==> src/rtl/panel_pkg.sv <==
// Shared constants and the per-LED mode decode for the front-panel / status controller.
package panel_pkg;

    localparam logic [1:0] LED_OFF    = 2'b00;
    localparam logic [1:0] LED_ON     = 2'b01;
    localparam logic [1:0] LED_BLINK  = 2'b10;
    localparam logic [1:0] LED_FOLLOW = 2'b11;

    localparam int unsigned CLK_HZ             = 5_000_000;
    localparam logic [7:0]  PATTERN_ON_DEFAULT = 8'hB6;

    // Next LED level for one channel given its mode, the blink phase and its follow switch
    function automatic logic led_drive(input logic [1:0] mode,
                                       input logic       phase,
                                       input logic       follow);
        logic lvl;
        lvl = 1'b0;
        case (mode)
            LED_OFF:    lvl = 1'b0;
            LED_ON:     lvl = 1'b1;
            LED_BLINK:  lvl = phase;
            LED_FOLLOW: lvl = follow;
            default:    lvl = 1'b0;
        endcase
        return lvl;
    endfunction

endpackage

==> src/rtl/sw_debounce.sv <==
// One switch channel: 2-FF synchroniser, restart-on-bounce debounce counter, change pulse.
module sw_debounce #(
    parameter int unsigned DEB_CYCLES = 50000
) (
    input  logic clk_5m,
    input  logic reset,
    input  logic sw_raw,
    output logic sw_db,
    output logic sw_change
);

    localparam int unsigned     CNT_W    = $clog2(DEB_CYCLES + 1);
    localparam logic [CNT_W-1:0] CNT_LAST = CNT_W'(DEB_CYCLES - 1);

    logic [1:0]       sync_q;
    logic             sync;
    logic [CNT_W-1:0] cnt_q;
    logic [CNT_W-1:0] cnt_d;
    logic             db_d;
    logic             change_d;

    assign sync = sync_q[1];

    // Any agreeing cycle clears the count, so a bounce restarts the whole window
    always_comb begin
        cnt_d    = '0;
        db_d     = sw_db;
        change_d = 1'b0;
        if (sync != sw_db) begin
            if (cnt_q == CNT_LAST) begin
                db_d     = sync;
                change_d = 1'b1;
            end else begin
                cnt_d = cnt_q + CNT_W'(1);
            end
        end
    end

    always_ff @(posedge clk_5m or posedge reset) begin
        if (reset) begin
            sync_q    <= '0;
            cnt_q     <= '0;
            sw_db     <= 1'b0;
            sw_change <= 1'b0;
        end else begin
            sync_q    <= {sync_q[0], sw_raw};
            cnt_q     <= cnt_d;
            sw_db     <= db_d;
            sw_change <= change_d;
        end
    end

endmodule

==> src/rtl/panel_status_ctrl.sv <==
// Front-panel switch debounce, per-channel LED modes (off/on/blink/follow) and the
// EIM status word, all in the 5 MHz housekeeping domain.
module panel_status_ctrl
    import panel_pkg::*;
#(
    parameter int unsigned         NUM_SW      = 4,
    parameter int unsigned         NUM_LED     = 4,
    parameter int unsigned         DEB_CYCLES  = 50000,
    parameter int unsigned         TICK_DIV    = 500000,
    parameter int unsigned         BLINK_TICKS = 5,
    parameter int unsigned         STATUS_W    = 8,
    parameter logic [STATUS_W-1:0] PATTERN_ON  = STATUS_W'(PATTERN_ON_DEFAULT)
) (
    input  logic                  clk_5m,
    input  logic                  reset,
    input  logic [NUM_SW-1:0]     sw_raw,
    input  logic [2*NUM_LED-1:0]  led_mode,
    output logic [NUM_LED-1:0]    led,
    output logic [NUM_SW-1:0]     sw_db,
    output logic [NUM_SW-1:0]     sw_change,
    output logic                  sw_any,
    output logic                  tick,
    output logic [STATUS_W-1:0]   status_word
);

    localparam int unsigned      PRE_W    = $clog2(TICK_DIV);
    localparam logic [PRE_W-1:0] PRE_LAST = PRE_W'(TICK_DIV - 1);
    localparam logic [PRE_W-1:0] PRE_NEAR = PRE_W'(TICK_DIV - 2);
    localparam int unsigned      BLK_W    = $clog2(BLINK_TICKS + 1);
    localparam logic [BLK_W-1:0] BLK_LAST = BLK_W'(BLINK_TICKS - 1);

    logic [PRE_W-1:0]   pre_cnt;
    logic [BLK_W-1:0]   blink_cnt;
    logic               blink_phase;
    logic [NUM_LED-1:0] led_d;

    for (genvar s = 0; s < NUM_SW; s++) begin : g_sw
        sw_debounce #(
            .DEB_CYCLES (DEB_CYCLES)
        ) u_deb (
            .clk_5m    (clk_5m),
            .reset     (reset),
            .sw_raw    (sw_raw[s]),
            .sw_db     (sw_db[s]),
            .sw_change (sw_change[s])
        );
    end

    assign sw_any = |sw_db;

    // tick is decoded one count early so the registered pulse lines up with the wrap cycle
    always_ff @(posedge clk_5m or posedge reset) begin
        if (reset) begin
            pre_cnt <= '0;
            tick    <= 1'b0;
        end else begin
            pre_cnt <= (pre_cnt == PRE_LAST) ? '0 : pre_cnt + PRE_W'(1);
            tick    <= (pre_cnt == PRE_NEAR);
        end
    end

    always_ff @(posedge clk_5m or posedge reset) begin
        if (reset) begin
            blink_cnt   <= '0;
            blink_phase <= 1'b0;
        end else if (tick) begin
            if (blink_cnt == BLK_LAST) begin
                blink_cnt   <= '0;
                blink_phase <= ~blink_phase;
            end else begin
                blink_cnt <= blink_cnt + BLK_W'(1);
            end
        end
    end

    // LEDs beyond the switch count wrap around onto the available switches
    for (genvar i = 0; i < NUM_LED; i++) begin : g_led
        localparam int unsigned SW_IDX = i % NUM_SW;
        assign led_d[i] = led_drive(led_mode[2*i +: 2], blink_phase, sw_db[SW_IDX]);
    end

    always_ff @(posedge clk_5m or posedge reset) begin
        if (reset) begin
            led         <= '0;
            status_word <= '0;
        end else begin
            led         <= led_d;
            status_word <= sw_any ? PATTERN_ON : '0;
        end
    end

endmodule

==> config.mk <==
export PLATFORM = asap7
export DESIGN_NAME = panel_status_ctrl
export DESIGN_NICKNAME = d
export VERILOG_FILES = /design/src/rtl/panel_pkg.sv /design/src/rtl/sw_debounce.sv /design/src/rtl/panel_status_ctrl.sv
export SDC_FILE = /design/constraint.sdc
export NUM_CORES = 1
export LEC_CHECK = 0
export ABC_AREA = 1
export BUFFER_PORTS_ARGS = -buffer_cell BUFx2_ASAP7_75t_R
export CELL_PAD_IN_SITES_DETAIL_PLACEMENT = 1
export CELL_PAD_IN_SITES_GLOBAL_PLACEMENT = 2
export CORE_UTILIZATION = 46
export CORNER = WC
export DETAILED_ROUTE_END_ITERATION = 16
export PLACE_DENSITY_LB_ADDON = 0.08
export SYNTH_ARGS = -nofsm -noshare
export SYNTH_HDL_FRONTEND = slang
export SYNTH_SLANG_ARGS = --single-unit
==> constraint.sdc <==
# times in ps, capacitances in fF
create_clock -name clk_5m -period 820 [get_ports clk_5m]
set_input_delay 0 -clock clk_5m [delete_from_list [all_inputs] [get_ports clk_5m]]
set_output_delay 0 -clock clk_5m [all_outputs]
set_load 10 [all_outputs]
==> run metrics, run 1 <==
Iter 0 DRT Violations 77; placed insts 860; core area between 150 and 200 um2; CP Launch Type flip-flop; final hold slack ~6.5 ps; Max Buffers Root-to-Sink 2; Area Overhead vs Synth 15.7%; Critical Path RT between 800 and 900 ps; top_reg_cell synth DFFASRHQNx1; Final Non-Filler Cells roughly 920; Final setup violation count 0; total clock sinks about 110; DRC 0; pin count of the biggest net entering global routing roughly 50; final wirelength around 1500 um; Comb pwr share around an eighth; max_slew headroom between 20% and 30%; worst hold path class in -> reg; mapped cell area about 90 um2; Sw Ratio about a third; DRT Pass-1 Iters 4; final layout net count 829; vias per inst about 6.0; GR Util All Layers under 10%; worst vdd ir around 710 uV; crit-path max FO 9; Leak approximately 960 nW; Worst EP arrival approximately 460 ps; antenna cell count 0; Worst Tran Pin Value approximately 240 ps; min Tclk post-route between 300 and 400 ps; CTS tree done; CP endpoint kind flip-flop; root buffer cell BUFx4; H-Tree Depth 3; Initial Util 46.8%; gate count of the mapped netlist roughly 630; Synth area leaders DFFASRHQNx1 (46%), NOR2x1 (10%), NAND2x1 (8.8%), XOR2x2 (4.3%), INVx1 (4.1%); Pins Over Slew Limit 0; first-pass GRT wire length between 2000 and 3000 um; Post-synth ARST share 100%; clock slew at reported path FFs between 40 and 50 ps; Die X ~16 um; RePlAce Congestion approximately 0.55; #FFs+latches synth ~110; fraction of layout cells with a size suffix above 1 22.9%; Synth warnings 1; post-route ant nets 0; most prevalent standard cell on the critical path NOR2x1; RSZ-0062 raised after global routing false; I/O pin count 36; Fillers roughly 1400; Top delay family on crit path simple AND/OR/NAND/NOR gates; Routed wire per std cell ~1.7 um; sequential fraction of the synthesis area about 46%; max cap viols 0; Fin. Hold Viols 0; die area approximately 260 um2; synth unique cells 32; vias in the first global route 5486; Final Util between 50% and 60%; Buf+Inv Stages, Crit Path 0; status finished, final reports clean; PD cells ~1500 nW/um2; slowest cell delay on critical path 111 ps; total number of vias approximately 5600; remaining global-route overflow 0; Clock Skew around 9.3 ps; Max Clk Rate ~2.6 GHz; Syn Area/Cell ~0.14 um2; DP HPWL 1130 um; Int Pwr around 0.11 mW; Max stage delay cell, worst path DFFASRHQNx1; # rows 51; CP Class reg -> reg; net load switching power 0.0532 mW; CTS Buf Count 9; PortBufs 32; total power between 0.15 and 0.2 mW; period utilisation layout between 40 and 50%; setup tns final 0 ps; part of the power in registers 47.1%; area fraction of the dominant cell type after synthesis a little under half; Die Y around 16 um; cells along the critical path NOR2x1 > NAND2x2 > NOR2x2 > NAND2x1 > XNOR2x2 > NOR2x1; clock share of power 41.1%; leading area contributor after synthesis DFFASRHQNx1; Worst-Skew Late Latency a little under 100 ps
## routing by layer
layer | global-route usage (%) | wire length (um) | part of all wire, %
M7 | 0 | 0 | 0
M6 | 0 | 0 | 0
M5 | 1.98 | 32 | 2.1
M4 | 1.30 | 54 | 3.5
M3 | 15.9 | 803 | 52
M2 | 17.8 | 644 | 42
## power by group through the flow
stage | Clock (mW) | Combinational [mW] | Sequential (mW)
floorplan | 0 | 0.0134 | 0.0781
finish | 0.0660 | 0.0190 | 0.0757
detailed placement | 0 | 0.0158 | 0.0782
CTS | 0.0675 | 0.0188 | 0.0757
global route | 0.0707 | 0.0202 | 0.0758
global placement | 0 | 0.0157 | 0.0781
## placed cells by master, fill, tap and decap left out, drive strengths merged, types with 10 or more instances in the layout
| cell type | count |
|---|---|
| AND3 | 31 |
| DFFASRHQN | 109 |
| AND2 | 22 |
| NOR2 | 109 |
| OAI21 | 19 |
| NAND3 | 17 |
| AO21 | 18 |
| NAND2 | 95 |
| BUF | 93 |
| OA21 | 14 |
| NOR3 | 10 |
| OR3 | 11 |
| INV | 90 |
| XOR2 | 24 |
| AOI21 | 21 |
| TIEHI | 109 |
## kinds of logic after synthesis
logic type	share of synthesized area [%]
XOR/XNOR	5.90
AND/OR/NAND/NOR	33.3
flip-flops	46.0
AO/OA/AOI/OAI	9.03
other	0.0975
buffers and inverters	5.68
## sequential cells by signal, indices dropped and copies added, names as in the netlist
register,flops
blink_cnt,3
blink_phase,1
g_sw.u_deb.cnt_q,64
g_sw.u_deb.sw_change,4
g_sw.u_deb.sw_db,4
g_sw.u_deb.sync_q,8
led,4
pre_cnt,19
status_word,1
tick,1
## what timing repair did
action	in CTS	in global routing
endpoints found under the hold margin	67	1
setup buffers	0	0
hold buffers	45	1
setup endpoints to repair	0	0
resized for setup	0	0
## final cells by class
cell class	instances	area [um2]	area share [%]
Sequential cell	109	41.3	39.8
Clock inverter	2	0.190	0.182
Inverter	88	3.97	3.82
Tap cell	102	2.97	2.86
Clock buffer	14	1.52	1.46
Tie cell	112	4.90	4.72
Multi-Input combinational cell	416	43.3	41.6
Timing Repair Buffer	79	5.77	5.56
## path summary, 6_finish.rpt
path                            cells past startpoint               startpoint  slack (ps)                       to
worst max register to register                      6   g_sw[1].u_deb.cnt_q[0]         431   g_sw[1].u_deb.cnt_q[9]
max in group asynchronous                           6                    reset         593               pre_cnt[7]
worst min-delay path                                5              led_mode[7]           7                   led[3]
worst max-delay path                                6   g_sw[1].u_deb.cnt_q[0]         431   g_sw[1].u_deb.cnt_q[9]
min in group asynchronous                           5                    reset          12  g_sw[3].u_deb.cnt_q[10]
worst min register to register                      1  g_sw[3].u_deb.sync_q[0]          58  g_sw[3].u_deb.sync_q[1]
## synth_stat cells, drive strengths merged, types with 5 or more instances
| cell | n |
|---|---|
| NOR2 | 109 |
| NAND2 | 95 |
| BUF | 16 |
| NAND3 | 17 |
| NOR3 | 10 |
| AOI21 | 21 |
| AO21 | 18 |
| XOR2 | 24 |
| OR2 | 5 |
| INV | 88 |
| AND4 | 7 |
| AND3 | 31 |
| XNOR2 | 9 |
| OA21 | 14 |
| OAI21 | 19 |
| DFFASRHQN | 109 |
| OR3 | 11 |
| AND2 | 22 |
## stage by stage
stage / setup slack, ps / cell area (um2)
finish: 431 / 104
global route: 410 / 104
CTS: 429 / 104
detailed placement: 432 / 98.8
global placement: 439 / 98.8
floorplan: 307 / 94.6
## worst min-delay path, cell delays in order
cell and delay (ps):
BUFx2 23, BUFx2 29, AO21x1 30, OA21x2 24
BUFx2 26
Power figures use the tool's default switching activity.
==> run 2: changes to the inputs <==
- CORE_UTILIZATION: 46 -> 42
- clock period: 820 -> 360 ps (I/O delays scaled with it)
==> run 2 against run 1 <==
  * Sequential share of layout area fell by 2.8 points
  * Power rose by 130%
  * First-iteration DRC count rose by 9.1%
  * Flip-flop and latch count did not move
  * Clock skew fell by 0.82 ps
  * Critical path type unchanged
  * Critical path depth did not move
  * Count of clock-buffer cells in the layout fell by 3
  * Register-to-register slack got worse by 430 ps
  * Via count rose by 6.5%
  * Cell count rose by 11%
==> run metrics, run 2 (synthesized netlist as in run 1, its figures left out) <==
remaining global-route overflow 0 (unchanged); commonest non-fill, non-tap cell in the layout BUFx2; min Tclk post-route 355 ps (-34.4 ps); root buffer cell BUFx4; max cap viols 0 (unchanged); RePlAce Congestion 0.547 (-0.69%); GR Util All Layers 7.51% (-0.092 points); vias in the first global route 5985 (+9.1%); clock share of power 39.6% (-1.5 points); part of the power in registers 47.2% (about the same); net load switching power 0.126 mW (+140%); commonest non-fill, non-tap cells in the layout BUFx2 (167), DFFASRHQNx1 (109), TIEHIx1 (109); core area 209 um2 (+8.8%); area of the multi-input gates 43.6 um2 (+0.71%); Top reg by flops g_sw.u_deb.cnt_q; Critical Path RT 433 ps (-458 ps); final layout net count 924 (+11%); CP Class reg -> reg; total number of vias 5922 (+6.5%); M2 GRT Util 16.4% (-1.3 points); flip-flop and latch area 41.3 um2 (unchanged); Critical R2R Capture g_sw[2].u_deb.cnt_q[11]; M4 usage 1.14% (-0.16 points); die area 276 um2 (+8.3%); total clock sinks 109 (unchanged); DRT Pass-1 Iters 3 (-1); vias per inst 5.80 (-3.8%); worst hold path class in -> reg; fraction of layout cells with a size suffix above 1 31.9% (+9.0 points); Fin. Hold Viols 0 (unchanged); Area Overhead vs Synth 24.3%; max reg flops 64 (unchanged); # rows 53 (+3.9%); H-Tree Depth 3 (unchanged); FF-to-FF setup slack 5 ps (-426 ps); crit-path max FO 7 (-2); reg2reg start g_sw[2].u_deb.cnt_q[0]; Comb pwr share 13.2% (+1.4 points); worst vdd ir 1530 uV (+120%); Leak 1130 nW (+18%); Worst EP arrival 428 ps (-33 ps); Iter 0 DRT Violations 84 (+9.1%); pre-CTS WS -1.41 ps (-433 ps); Die X 16.6 um (+4.1%); first-pass GRT wire length 2770 um (+6.9%); r2r worst-path depth 6 (unchanged); Max Clk Rate 2.82 GHz (+9.7%); Max Buffers Root-to-Sink 2 (unchanged); PortBufs 32 (unchanged); Worst Tran Pin Value 121 ps (-118 ps); CTS tree done; pin count of the biggest net entering global routing 41 (-20%); Sw Ratio 34.7% (+1.6 points); Die Y 16.6 um (+4.1%); CTS Buf Count 9 (unchanged); Fillers 1474 (+8.0%); PD cells 3250 nW/um2 (+110%); RSZ-0062 raised after global routing true; hold endpoint led[1]; Routed wire per std cell 1.62 um (-2.9%); antenna cell count 0 (unchanged); GR peak layer M3; DRC 0 (unchanged); I/O pin count 36 (unchanged); status finished, final reports clean; Worst-Skew Late Latency 100 ps (about the same); CP endpoint kind flip-flop; final wirelength 1650 um (+7.6%); largest registers g_sw.u_deb.cnt_q x64, pre_cnt x19, g_sw.u_deb.sync_q x8; CP Launch Type flip-flop; DP HPWL 1250 um (+11%); Setup WS post-layout 5.06 ps (-426 ps); Pins Over Slew Limit 0 (unchanged); max_slew headroom 62.2% (+37 points); Final setup violation count 0 (unchanged); clock slew at reported path FFs 47 ps (+4 ps); WHS Path Cells 6 (+1); Int Pwr 0.236 mW (+120%); Final Util 53.5% (-0.66 points); post-route ant nets 0 (unchanged); global routing usage on M3 16.8% (+0.82 points); period utilisation layout 98.6% (+51 points); Hold Path Origin led_mode[3]; Initial Util 43.0% (-3.8 points); Clock Skew 8.49 ps (-0.822 ps)
-- run 2: cell count changes in the layout (fill, tap and decap cells not counted), sizes merged --
cell	previous run	this run
INV	90	93
BUF	93	185
-- run 2: power groups by stage --
stage	Clock, mW	Combinational [mW]	Sequential (mW)
floorplan	0	0.0296	0.177
global placement	0	0.0391	0.177
detailed placement	0	0.0395	0.177
CTS	0.149	0.0471	0.171
global route	0.156	0.0512	0.172
finish	0.144	0.0480	0.171
-- run 2: per-layer routing --
metal	wire length (um)	up-vias
M1	-	2397
M2	678	3357
M3	883	134
M4	54	34
M5	34	0
M6	0	0
M7	0	-
-- run 2: per-stage QoR --
step / instances / power, mW / area [um2] / hold slack (ps) / TNS, ps
detailed placement: 928 / 0.217 / 104 / 7.00 / -2.73
finish: 1021 / 0.363 / 112 / 14.8 / 0
floorplan: 741 / 0.207 / 94.6 / -18.9 / -1.54
CTS: 995 / 0.368 / 109 / 0.887 / 0
global placement: 928 / 0.216 / 104 / 6.78 / 0
global route: 1021 / 0.379 / 112 / 8.42 / -14.8
-- run 2: how the worst max path moves through the flow --
stage | from | endpoint | slack [ps] | cells past startpoint
after floorplan | g_sw[1].u_deb.cnt_q[0] | g_sw[1].u_deb.cnt_q[9] | -2 | 6
after global placement | g_sw[0].u_deb.cnt_q[1] | g_sw[0].u_deb.cnt_q[11] | 9 | 7
after detailed placement | g_sw[0].u_deb.cnt_q[1] | g_sw[0].u_deb.cnt_q[11] | -1 | 7
after CTS | g_sw[0].u_deb.cnt_q[9] | g_sw[0].u_deb.cnt_q[4] | 0.7 | 6
after global routing | g_sw[2].u_deb.cnt_q[0] | g_sw[2].u_deb.cnt_q[11] | -8 | 6
final | g_sw[2].u_deb.cnt_q[0] | g_sw[2].u_deb.cnt_q[11] | 5 | 6
-- run 2: cell type report --
type | instances | share of cell area, %
multi-input cells | 416 | 39.0
flip-flops and latches | 109 | 37.0
repair buffers | 174 | 11.8
tie cells | 112 | 4.39
inverters | 88 | 3.62
well taps | 106 | 2.77
clock buffers | 11 | 1.04
clock inverters | 5 | 0.379
-- run 2: repair_timing --
item	in CTS	in global routing
hold buffers	47	1
setup buffers	4	25
endpoints found under the setup margin	7	27
endpoints found under the hold margin	48	1
pin swaps	0	15
-- run 2: worst max-delay path: stages, from the launching register on --
cell and delay [ps]:
DFFASRHQNx1 110, NOR2x2 38, NAND3x2 47, NOR2x2 41, NAND2x1 31, AND2x2 33, AND2x2 27
==> run 3: changes to the inputs <==
- BUFFER_PORTS_ARGS: -buffer_cell BUFx2_ASAP7_75t_R -> default
- CORE_UTILIZATION: 42 -> 44
- DONT_BUFFER_PORTS: default -> 1
==> run 3 against run 2 <==
  * Critical path depth unchanged
  * Clock skew decreased by 0.57 ps
  * Cell count decreased by 2.8%
  * Design area decreased by 1.7%
  * Die area decreased by 4.0%
  * First-iteration DRC count increased by 23%
  * Flip-flop and latch count unchanged
  * Global-route usage increased by 0.41 points
  * Via count decreased by 0.89%
  * Combinational power decreased by 5.0%
==> run metrics, run 3 (synthesized netlist as in run 1, its figures left out) <==
status finished, final reports clean; total number of vias 5869 (-0.89%); Area Overhead vs Synth 22.3%; Critical Path RT 426 ps (-7 ps); Sw Ratio 32.4% (-2.4 points); Final setup violation count 0 (unchanged); Fillers 1474 (unchanged); CP endpoint kind flip-flop; period utilisation layout 98.4% (-0.19 points); # rows 52 (-1.9%); GR peak layer M2; vias per inst 5.92 (+2.0%); Placement Cell Area 102 um2 (-2.2%); CTS Buf Count 9 (unchanged); Pins Over Slew Limit 0 (unchanged); PD cells 3460 nW/um2 (+6.2%); fraction of layout cells with a size suffix above 1 30.1% (-1.8 points); total power 0.380 mW (+4.5%); Fin. Hold Viols 0 (unchanged); min Tclk post-route 354 ps (-0.681 ps); crit-path max FO 6 (-1); Worst Tran Pin Value 232 ps (+112 ps); net load switching power 0.123 mW (-2.6%); max reg flops 64 (unchanged); DRC 0 (unchanged); post-route ant nets 0 (unchanged); pin count of the biggest net entering global routing 42 (+2.4%); setup tns final 0 ps (unchanged); final instance area 110 um2 (-1.7%); Iter 0 DRT Violations 103 (+23%); I/O pin count 36 (unchanged); commonest non-fill, non-tap cell in the layout BUFx2; commonest non-fill, non-tap cells in the layout BUFx2 (140), DFFASRHQNx1 (109), TIEHIx1 (109); Max Clk Rate 2.82 GHz (+0.19%); GR Util All Layers 7.92% (+0.41 points); Top reg by flops g_sw.u_deb.cnt_q; worst hold path class in -> async; max cap viols 0 (unchanged); Comb pwr share 12.0% (-1.2 points); Routed wire per std cell 1.66 um (+3.0%); Worst EP arrival 420 ps (-8 ps); PortBufs 0 (-100%); vias in the first global route 5885 (-1.7%); Worst-Skew Late Latency 98 ps (-2 ps); placed insts 896 (-3.4%); final layout net count 897 (-2.9%); Final Util 54.8% (+1.3 points); clock slew at reported path FFs 47 ps (about the same); worst vdd ir 1580 uV (+3.9%); first-pass GRT wire length 2750 um (-0.69%); CP Launch Type flip-flop; largest registers g_sw.u_deb.cnt_q x64, pre_cnt x19, g_sw.u_deb.sync_q x8; final wirelength 1650 um (about the same); Final Non-Filler Cells 992 (-2.8%); antenna cell count 0 (unchanged); M4 usage 1.32% (+0.18 points); Max Buffers Root-to-Sink 2 (unchanged); core area 200 um2 (-4.1%); Die Y 16.3 um (-2.0%); RePlAce Congestion 0.553 (+1.1%); part of the power in registers 45.2% (-2.0 points); Clock Skew 7.92 ps (-0.572 ps); remaining global-route overflow 0 (unchanged); total clock sinks 109 (unchanged); max_slew headroom 27.4% (-35 points); H-Tree Depth 3 (unchanged); Initial Util 44.8% (+1.8 points); Int Pwr 0.256 mW (+8.3%); M2 GRT Util 17.8% (+1.3 points); DP HPWL 1220 um (-2.1%); CP Class reg -> reg; reg2reg start g_sw[1].u_deb.cnt_q[1]; root buffer cell BUFx4; Leak 1100 nW (-2.4%); Die X 16.3 um (-2.0%); die area 265 um2 (-4.0%); DRT Pass-1 Iters 3 (unchanged); RSZ-0062 raised after global routing true; CTS tree done; clock share of power 42.8% (+3.2 points); Critical path origin g_sw[1].u_deb.cnt_q[1]; global routing usage on M3 17.2% (+0.42 points)
run 3: worst paths after layout:
check,endpoint,slack [ps],cells past startpoint
max in group asynchronous,pre_cnt[5],261,5
worst min-delay path,g_sw[2].u_deb.cnt_q[6],4,5
min in group clk_5m,led[2],19,6
worst max register to register,g_sw[1].u_deb.cnt_q[14],6,6
worst max-delay path,g_sw[1].u_deb.cnt_q[14],6,6
worst min register to register,g_sw[3].u_deb.sync_q[1],62,1
run 3: final cells by class:
type                       instances  area, um2  area share, %
inverter                          88       4.10           3.73
tie                              112       4.90           4.46
tap                              104       3.03           2.76
sequential                       109       41.3           37.6
clock inverter                     2      0.146          0.133
timing repair buffer             147       11.0           10.1
clock buffer                      14       1.75           1.59
multi-input combinational        416       43.5           39.6
run 3: routing by layer:
layer  vias to the layer above  wire (um)
M2                        3352        670
M1                        2344          -
M7                           -          0
M5                           2         33
M6                           0          0
M3                         139        881
M4                          32         65
run 3: power groups by stage:
stage	clock network, mW	registers, mW	logic [mW]
5_1_grt	0.174	0.172	0.0484
3_3_place_gp	0	0.177	0.0353
3_5_place_dp	0	0.177	0.0357
6_report	0.163	0.171	0.0456
2_1_floorplan	0	0.177	0.0296
4_1_cts	0.166	0.172	0.0440
run 3: timing repair:
item | 4_1_cts | 5_1_grt
setup buffers | 2 | 26
gates cloned | 0 | 0
hold buffers | 52 | 0
endpoints found under the hold margin | 117 | 0
setup endpoints to repair | 1 | 38
pin swaps | 0 | 9
resized for setup | 3 | 10
run 3: per-stage QoR:
stage / hold WS (ps) / worst slack, ps
finish: 3.89 / 5.74
global placement: -18.8 / 8.71
global route: 0.239 / -6.67
floorplan: -18.9 / -1.54
detailed placement: -18.8 / 4.18
CTS: 1.35 / 0.138
run 3: worst max-delay path: stages (launching register included):
cell and delay (ps):
DFFASRHQNx1 99, NOR2x1 35, NAND2x2 42, NOR2x2 42, BUFx2 49, AO21x1 37
AOI21x1 18
